$ cat config.mk
export PLATFORM = asap7
export DESIGN_NAME = fifo36e2_seq_ctrl_flat
export DESIGN_NICKNAME = d
export VERILOG_FILES = /design/src/rtl/fifo36e2_seq_ctrl_if.sv /design/src/rtl/fifo36e2_seq_ctrl.sv /design/src/flat_wrapper.sv
export SDC_FILE = /design/constraint.sdc
export NUM_CORES = 1
export LEC_CHECK = 0
export ABC_AREA = 1
export BUFFER_PORTS_ARGS = -buffer_cell BUFx2_ASAP7_75t_R
export CAP_MARGIN = 20
export CORE_AREA = 1.2 1.2 10 10.2
export CORNER = BC
export DETAILED_ROUTE_END_ITERATION = 16
export DIE_AREA = 0 0 11.2 11.4
export SLEW_MARGIN = 10
export SYNTH_ARGS = -nofsm -noshare
export SYNTH_HDL_FRONTEND = slang
export SYNTH_SLANG_ARGS = --single-unit
$ cat constraint.sdc
# times in ps, capacitances in fF
create_clock -name CLK -period 330 [get_ports CLK]
set_input_delay 0 -clock CLK [delete_from_list [all_inputs] [get_ports CLK]]
set_output_delay 0 -clock CLK [all_outputs]
set_load 1 [all_outputs]
$ cat src/rtl/fifo36e2_seq_ctrl_if.sv
// Enqueue/dequeue ready/valid handshake between the surrounding logic and the FIFO controller.
// master = the user side producing/consuming words, slave = the controller.
interface fifo36e2_seq_ctrl_if;
  logic enq_valid;
  logic enq_ready;
  logic deq_valid;
  logic deq_ready;

  modport master (
    output enq_valid,
    output deq_ready,
    input  enq_ready,
    input  deq_valid
  );

  modport slave (
    input  enq_valid,
    input  deq_ready,
    output enq_ready,
    output deq_valid
  );
endinterface

$ cat src/rtl/fifo36e2_seq_ctrl.sv
// Reset sequencer and enable gating for a common-clock FWFT FIFO36E2 wrapper:
// ASSERT -> WAIT (busy flags) -> SETTLE -> RUN, with occupancy count and sticky timeout flag.
module fifo36e2_seq_ctrl #(
  parameter int unsigned RST_CYCLES    = 5,
  parameter int unsigned SETTLE_CYCLES = 2,
  parameter int unsigned TIMEOUT       = 1024,
  parameter int unsigned DEPTH         = 512,
  parameter int unsigned CW            = $clog2(DEPTH + 1)
) (
  input  logic                  CLK,
  input  logic                  RST,
  input  logic                  clr,
  fifo36e2_seq_ctrl_if.slave    hs,
  output logic                  fifo_rst_n,
  output logic                  fifo_wren,
  output logic                  fifo_rden,
  input  logic                  fifo_empty_n,
  input  logic                  fifo_full_n,
  input  logic                  fifo_rdrstbusy,
  input  logic                  fifo_wrrstbusy,
  output logic                  ready,
  output logic [CW-1:0]         count,
  output logic                  err_timeout
);

  localparam int PW = 16;

  typedef enum logic [1:0] {
    StAssert,
    StWait,
    StSettle,
    StRun
  } state_e;

  state_e          state_q, state_d;
  logic [PW-1:0]   phase_q, phase_d;
  logic [CW-1:0]   count_q, count_d;
  logic            err_q, err_d;
  logic            enq_ready_c, deq_valid_c;
  logic            any_busy;

  assign any_busy = fifo_rdrstbusy | fifo_wrrstbusy;

  // State register
  always_ff @(posedge CLK) begin
    if (RST) begin
      state_q <= StAssert;
      phase_q <= '0;
      count_q <= '0;
      err_q   <= 1'b0;
    end else begin
      state_q <= state_d;
      phase_q <= phase_d;
      count_q <= count_d;
      err_q   <= err_d;
    end
  end

  // Next-state logic
  always_comb begin
    state_d = state_q;
    phase_d = phase_q + 1'b1;
    count_d = count_q;
    err_d   = err_q;
    unique case (state_q)
      StAssert: begin
        if (phase_q == PW'(RST_CYCLES - 1)) begin
          state_d = StWait;
          phase_d = '0;
        end
      end
      StWait: begin
        // Busy rises only after the reset edge, so the first WAIT cycle never exits.
        if ((phase_q != '0) && !any_busy) begin
          state_d = (SETTLE_CYCLES == 0) ? StRun : StSettle;
          phase_d = '0;
        end else if (phase_q == PW'(TIMEOUT - 1)) begin
          state_d = StAssert;
          phase_d = '0;
          err_d   = 1'b1;
        end
      end
      StSettle: begin
        if (phase_q == PW'(SETTLE_CYCLES - 1)) begin
          state_d = StRun;
          phase_d = '0;
        end
      end
      StRun: begin
        phase_d = '0;
        if (fifo_wren && !fifo_rden) begin
          count_d = (count_q == CW'(DEPTH)) ? count_q : count_q + 1'b1;
        end else if (fifo_rden && !fifo_wren) begin
          count_d = (count_q == '0) ? count_q : count_q - 1'b1;
        end
        // Handshakes qualified this cycle still complete; the flush clears the count.
        if (clr) begin
          state_d = StAssert;
          count_d = '0;
        end
      end
      default: begin
        state_d = StAssert;
        phase_d = '0;
        count_d = '0;
      end
    endcase
  end

  // Output logic
  always_comb begin
    fifo_rst_n  = (state_q != StAssert);
    ready       = (state_q == StRun);
    enq_ready_c = ready & fifo_full_n & ~fifo_wrrstbusy;
    deq_valid_c = ready & fifo_empty_n & ~fifo_rdrstbusy;
    fifo_wren   = hs.enq_valid & enq_ready_c;
    fifo_rden   = deq_valid_c & hs.deq_ready;
  end

  assign hs.enq_ready = enq_ready_c;
  assign hs.deq_valid = deq_valid_c;
  assign count        = count_q;
  assign err_timeout  = err_q;

`ifndef SYNTHESIS
  a_count_overflow : assert property (@(posedge CLK) disable iff (RST)
    !(fifo_wren && !fifo_rden && (count_q == CW'(DEPTH))));
  a_count_underflow : assert property (@(posedge CLK) disable iff (RST)
    !(fifo_rden && !fifo_wren && (count_q == '0)));
`endif

endmodule
$ cat src/flat_wrapper.sv
// flat-port wrapper written by rule: the top's interface ports become plain ports
module fifo36e2_seq_ctrl_flat 
#(
  parameter int unsigned RST_CYCLES    = 5,
  parameter int unsigned SETTLE_CYCLES = 2,
  parameter int unsigned TIMEOUT       = 1024,
  parameter int unsigned DEPTH         = 512,
  parameter int unsigned CW            = $clog2(DEPTH + 1)
)
  (CLK, RST, clr, fifo_rst_n, fifo_wren, fifo_rden, fifo_empty_n, fifo_full_n, fifo_rdrstbusy, fifo_wrrstbusy, ready, count, err_timeout, hs_enq_valid, hs_deq_ready, hs_enq_ready, hs_deq_valid);
  fifo36e2_seq_ctrl_if hs_i ();
  input  logic CLK;
  input  logic RST;
  input  logic clr;
  output logic fifo_rst_n;
  output logic fifo_wren;
  output logic fifo_rden;
  input  logic fifo_empty_n;
  input  logic fifo_full_n;
  input  logic fifo_rdrstbusy;
  input  logic fifo_wrrstbusy;
  output logic ready;
  output logic [CW-1:0] count;
  output logic err_timeout;
  input wire logic [$bits(hs_i.enq_valid)-1:0] hs_enq_valid;
  input wire logic [$bits(hs_i.deq_ready)-1:0] hs_deq_ready;
  output wire logic [$bits(hs_i.enq_ready)-1:0] hs_enq_ready;
  output wire logic [$bits(hs_i.deq_valid)-1:0] hs_deq_valid;
  assign hs_i.enq_valid = hs_enq_valid;
  assign hs_i.deq_ready = hs_deq_ready;
  assign hs_enq_ready = hs_i.enq_ready;
  assign hs_deq_valid = hs_i.deq_valid;
  fifo36e2_seq_ctrl #(.RST_CYCLES(RST_CYCLES), .SETTLE_CYCLES(SETTLE_CYCLES), .TIMEOUT(TIMEOUT), .DEPTH(DEPTH), .CW(CW)) u_core (.CLK(CLK), .RST(RST), .clr(clr), .hs(hs_i), .fifo_rst_n(fifo_rst_n), .fifo_wren(fifo_wren), .fifo_rden(fifo_rden), .fifo_empty_n(fifo_empty_n), .fifo_full_n(fifo_full_n), .fifo_rdrstbusy(fifo_rdrstbusy), .fifo_wrrstbusy(fifo_wrrstbusy), .ready(ready), .count(count), .err_timeout(err_timeout));
endmodule
==> flow_metrics.env, run 1 <==
export IMPL_status="finished clean"
export IMPL_cp_end_kind="flip-flop"
export IMPL_synth_top_area_cell="DFFHQNx1"
export IMPL_regToRegEndpoint="u_core.count[4]"
export IMPL_clkSlewWorstSetupHoldPaths_ps=22
export IMPL_grt_pass1_vias=1983
export IMPL_worst_setup_path_start_kind="flip-flop"
export IMPL_clk_latency_ps=37
export IMPL_drv_slew=0
export IMPL_dpl_cell_area_um2=34.31
export IMPL_relSlewSlack_pct=80.24
export IMPL_dp_hpwl_um=432.9
export IMPL_gr_total_overflow=0
export IMPL_post_route_period_util_pct=84.75
export IMPL_clockPowerShare_pct=31.4
export IMPL_vias=2093
export IMPL_place_congestion=0.5723
export IMPL_synth_cells=260
export IMPL_grt_pass1_wl_um=915
export IMPL_die_x_um=11.20
export IMPL_setup_violations=0
export IMPL_dp_cells=345
export IMPL_combPwrFrac_pct=14.8
export IMPL_route_detailed_drc=0
export IMPL_cap_violations=0
export IMPL_seqPwrFrac_pct=53.8
export IMPL_hold_viol=0
export IMPL_final_util_pct=46.70
export IMPL_hp_start="RST"
export IMPL_ioPinCount=26
export IMPL_clock_skew_final_ps=3.388
export IMPL_p_switching_mw=0.07390
export IMPL_stdcell_area_um2=35.30
export IMPL_ys_types=30
export IMPL_ys_flop_type="DFFHQNx1"
export IMPL_cts_resized=0
export IMPL_ys_ff_latch=29
export IMPL_worstHoldEndpoint="u_core.count[0]"
export IMPL_pre_cts_slack_ps=48.98
export IMPL_synth_top_area_share_pct=27.36
export IMPL_power_density_nw_per_um2=7336
export IMPL_hold_ws_ps=2.467
export IMPL_fin_crit_ps=279.7
export IMPL_crit_type="flip-flop to flip-flop"
export IMPL_r2r_cells=11
export IMPL_syn_to_final_growth_pct=14.20
export IMPL_syn_cell_area_um2=30.91
export IMPL_synth_avg_cell_area_um2=0.1189
export IMPL_r2r_start="u_core.state_q[0]"
export IMPL_initialDrtViolationCount=22
export IMPL_regToRegSetupSlack_ps=50
export IMPL_n_antenna_cell=0
export IMPL_critical_path_arrival_ps=306
export IMPL_dieArea_um2=127.7
export IMPL_h_tree_depth=2
export IMPL_leakagePower_nw=23.22
export IMPL_synth_seq_area_share_pct=27.36
export IMPL_nets=303
export IMPL_path_max_fanout=13
export IMPL_initial_utilization_pct=40.90
export IMPL_rows=32
export IMPL_routedWlPerCell_um=1.483
export IMPL_wirelength_um=531
export IMPL_postRouteAntennaNets=0
export IMPL_postCtsSetupRepairBufs=0
export IMPL_dr_pass1_iters=4
export IMPL_yosysMostFrequentCell="INVx1"
export IMPL_switching_share_pct=28.54
export IMPL_instances_no_fill=358
export IMPL_root_buffer="BUFx2"
export IMPL_grt_start_max_net_pins=14
export IMPL_hold_class="input port to flip-flop"
export IMPL_numCtsBuffers=5
export IMPL_viasPerCell=5.846
export IMPL_synth_commonest_cells="INVx1, NOR2x1, DFFHQNx1"
export IMPL_synth_area_leaders="DFFHQNx1, NOR2x1, AOI21x1"
export IMPL_ir_worst_vdd_mv=1.893
export IMPL_yosys_warnings=1
export IMPL_crit_required_ps=357
export IMPL_cts_sinks=29
export IMPL_total_power_mw=0.2590
export IMPL_track_usage_pct=5.378
export IMPL_worst_pin_slew_ps=63.25
export IMPL_io_buffers=25
export IMPL_max_freq_mhz=3576
export IMPL_chipHeight_um=11.40
export IMPL_min_delay_path_depth=5
export IMPL_drive_gt1_share_pct=29.59
export IMPL_setup_ws_ps=50.34
export IMPL_rsz0062_at_grt="no"
export IMPL_clockBufferDepth=2
export IMPL_p_int_mw=0.1850
export IMPL_async_flop_share_pct=0
export IMPL_cts_tree="built"
export IMPL_core_area_um2=75.58
export IMPL_syn_num_nets=270
export IMPL_setup_tns_ps=0
==> power groups by stage <==
| stage | clock (mW) | sequential, mW | combinational (mW) |
|---|---|---|---|
| after floorplan | 0 | 0.144 | 0.0310 |
| after global placement | 0 | 0.145 | 0.0373 |
| after detailed placement | 0 | 0.145 | 0.0372 |
| after CTS | 0.0826 | 0.139 | 0.0387 |
| after global routing | 0.0871 | 0.140 | 0.0406 |
| final | 0.0813 | 0.139 | 0.0383 |
==> registers in the layout, indices dropped and copies added (netlist names) <==
signal              count
u_core.err_timeout      1
u_core.count           10
u_core.state_q          2
u_core.phase_q         16
==> routing by layer <==
layer / up-vias / routed length, um / share of wire, % / GRT usage (%)
M1: 895 / - / - / -
M2: 1112 / 228 / 43 / 12.31
M3: 67 / 252 / 47 / 10.44
M4: 19 / 30 / 5.6 / 1.673
M5: 0 / 19 / 3.6 / 1.739
M6: 0 / 0 / 0 / 0
M7: - / 0 / 0 / 0
==> cell families after synthesis <==
group,after synthesis,share of synthesized area [%]
XOR/XNOR,16,8.349
AND/OR/NAND/NOR,108,35.47
buffers and inverters,48,7.547
flip-flops,29,27.36
AO/OA/AOI/OAI,58,20.61
adder cells (fa/ha/maj),1,0.6604
==> what timing repair did <==
| action | CTS | global route |
|---|---|---|
| hold endpoints to repair | 11 | 0 |
| hold buffers | 5 | 0 |
| setup endpoints to repair | 0 | 0 |
==> area by class of cell <==
class / count / area [um2]
clock buffer: 7 / 0.5540
clock inverter: 1 / 0.07290
fill: 434 / 40.28
inverter: 43 / 1.954
multi-input combinational: 183 / 20.12
sequential: 29 / 8.456
tap: 64 / 1.866
timing repair buffer: 31 / 2.274
==> worst max-delay path: stages, from the launching register on <==
cell and delay (ps):
DFFHQNx1 59, NOR2x2 23, INVx4 24, NOR3x1 25, NOR2x2 24, FAx1 19
INVx1 14, NOR2x1 14, AOI21x1 17, XOR2x2 28, NAND2x1 8, AOI21x1 8
==> how the worst max path moves through the flow <==
stage | startpoint | end
6_report | u_core.state_q[0] | u_core.count[4]
5_1_grt | u_core.state_q[0] | u_core.count[4]
4_1_cts | u_core.state_q[0] | u_core.count[4]
3_5_place_dp | u_core.state_q[0] | u_core.count[2]
3_3_place_gp | u_core.state_q[0] | u_core.count[2]
2_1_floorplan | u_core.state_q[0] | u_core.count[2]
==> layout by cell type (no fill, tap or decap), types with 5 or more instances in the layout <==
cell / Yosys / layout
INVx1: 40 / 40
BUFx2: 4 / 36
NOR2x1: 31 / 31
DFFHQNx1: 29 / 29
NAND2x1: 23 / 23
AOI21x1: 23 / 23
OAI21x1: 18 / 18
AND2x2: 13 / 13
XOR2x2: 12 / 12
AO21x1: 11 / 11
AND4x1: 9 / 9
AND3x1: 8 / 8
NAND3x1: 6 / 6
OA21x2: 5 / 5
(Power assumes the default switching activity.)
==> run 2: changes to the inputs <==
==> constraint.sdc (replaced) <==
# times in ps, capacitances in fF
create_clock -name CLK -period 280 [get_ports CLK]
set_input_delay 0 -clock CLK [delete_from_list [all_inputs] [get_ports CLK]]
set_output_delay 0 -clock CLK [all_outputs]
set_load 1 [all_outputs]
==> flow_metrics.env, run 2 (synthesized netlist as in run 1, its figures left out) <==
export IMPL_status="finished clean"
export IMPL_n_fill_cell=446
export IMPL_cts_resized=0
export IMPL_viasPerCell=5.931
export IMPL_initialDrtViolationCount=22
export IMPL_numCtsBuffers=5
export IMPL_largest_reg_flops=16
export IMPL_io_buffers=25
export IMPL_cts_tree="built"
export IMPL_clockBufferDepth=2
export IMPL_fin_crit_ps=258.3
export IMPL_grt_pass1_vias=2057
export IMPL_postCtsSetupRepairBufs=0
export IMPL_ioPinCount=26
export IMPL_route_detailed_drc=0
export IMPL_max_freq_mhz=3871
export IMPL_syn_to_final_growth_pct=16.41
export IMPL_core_area_um2=75.58
export IMPL_relSlewSlack_pct=83.03
export IMPL_place_congestion=0.5710
export IMPL_cp_end_kind="flip-flop"
export IMPL_dieArea_um2=127.7
export IMPL_crit_type="flip-flop to flip-flop"
export IMPL_postRouteAntennaNets=0
export IMPL_seq_area_um2=8.456
export IMPL_path_max_fanout=8
export IMPL_wirelength_um=551
export IMPL_top_register="u_core.phase_q"
export IMPL_power_density_nw_per_um2=9896
export IMPL_drv_slew=0
export IMPL_cts_sinks=29
export IMPL_critical_path_arrival_ps=284
export IMPL_rsz0062_at_grt="no"
export IMPL_hold_class="input port to flip-flop"
export IMPL_mostFrequentLayoutCells="INVx1, BUFx2, NOR2x1"
export IMPL_setup_tns_ps=0
export IMPL_instances_no_fill=361
export IMPL_clock_skew_final_ps=3.550
export IMPL_cts_hold_buf=5
export IMPL_clkSlewWorstSetupHoldPaths_ps=25
export IMPL_crit_required_ps=306
export IMPL_n_antenna_cell=0
export IMPL_clk_latency_ps=38
export IMPL_ir_worst_vdd_mv=4.029
export IMPL_leakagePower_nw=24.14
export IMPL_post_route_period_util_pct=92.25
export IMPL_drive_gt1_share_pct=30.30
export IMPL_initial_utilization_pct=40.90
export IMPL_worst_pin_slew_ps=54.29
export IMPL_dp_hpwl_um=442.2
export IMPL_final_common_cell="INVx1"
export IMPL_grt_start_max_net_pins=11
export IMPL_cap_violations=0
export IMPL_h_tree_depth=2
export IMPL_worst_setup_path_start_kind="flip-flop"
export IMPL_gr_total_overflow=0
export IMPL_dp_cells=348
export IMPL_chipHeight_um=11.40
export IMPL_multi_input_area_um2=20.12
export IMPL_setup_violations=0
export IMPL_hold_viol=0
export IMPL_rows=32
export IMPL_vias=2141
export IMPL_dr_pass1_iters=2
export IMPL_nets=306
export IMPL_track_usage_pct=5.607
export IMPL_routedWlPerCell_um=1.526
export IMPL_die_x_um=11.20
export IMPL_root_buffer="BUFx2"
export IMPL_grt_pass1_wl_um=937
-- run 2: stage by stage --
stage          setup slack [ps]  power (mW)  hold slack (ps)  util (%)  area (um2)
2_1_floorplan             32.12      0.2068            7.236         -       30.91
3_3_place_gp              27.09      0.2177            25.65     45.81       34.63
3_5_place_dp              25.37      0.2176            25.07     45.81       34.63
4_1_cts                   20.74      0.3589           0.8296     47.61       35.98
5_1_grt                   8.908      0.3667           0.5357     47.61       35.98
6_report                  21.69      0.3561            1.192     47.61       35.98
-- run 2: final timing paths --
kind / start / end / slack (ps) / cells after the start
hold reg to reg: u_core.err_timeout / u_core.err_timeout / 48 / 2
setup reg to reg: u_core.state_q[1] / u_core.count[4] / 22 / 11
hold / removal: RST / u_core.count[0] / 1 / 5
setup / recovery: u_core.state_q[1] / u_core.count[4] / 22 / 11
-- run 2: worst max-delay path, stage by stage, from the launching register on --
cell and delay [ps]:
DFFHQNx1 51, NOR2x2 21, INVx4 17, NOR3x1 21, NOR2x2 24, FAx1 19, INVx1 14, NOR2x1 14
AOI21x1 18, XOR2x2 29, NAND2x1 7, AOI21x1 8
-- run 2: area by class of cell --
class	count	area share, %
multi-input combinational	183	55.92
sequential	29	23.50
timing repair buffer	34	7.212
inverter	43	5.430
tap	64	5.186
clock buffer	7	2.553
clock inverter	1	0.2026
-- run 2: power by group --
group          switching [mW]  internal (mW)  total [mW]
Sequential            0.00320          0.160       0.163
Clock                  0.0620         0.0817       0.144
Combinational          0.0277         0.0212      0.0489
Total                  0.0929          0.263       0.356
-- run 2: metal layers --
metal	part of all wire [%]	up-vias	global-route usage (%)	wire [um]
M7	0	-	0	0
M6	0	0	0	0
M5	3.3	0	1.834	18
M4	5.8	24	1.799	32
M3	49	66	10.93	272
M2	41	1151	12.70	228
M1	-	900	-	-
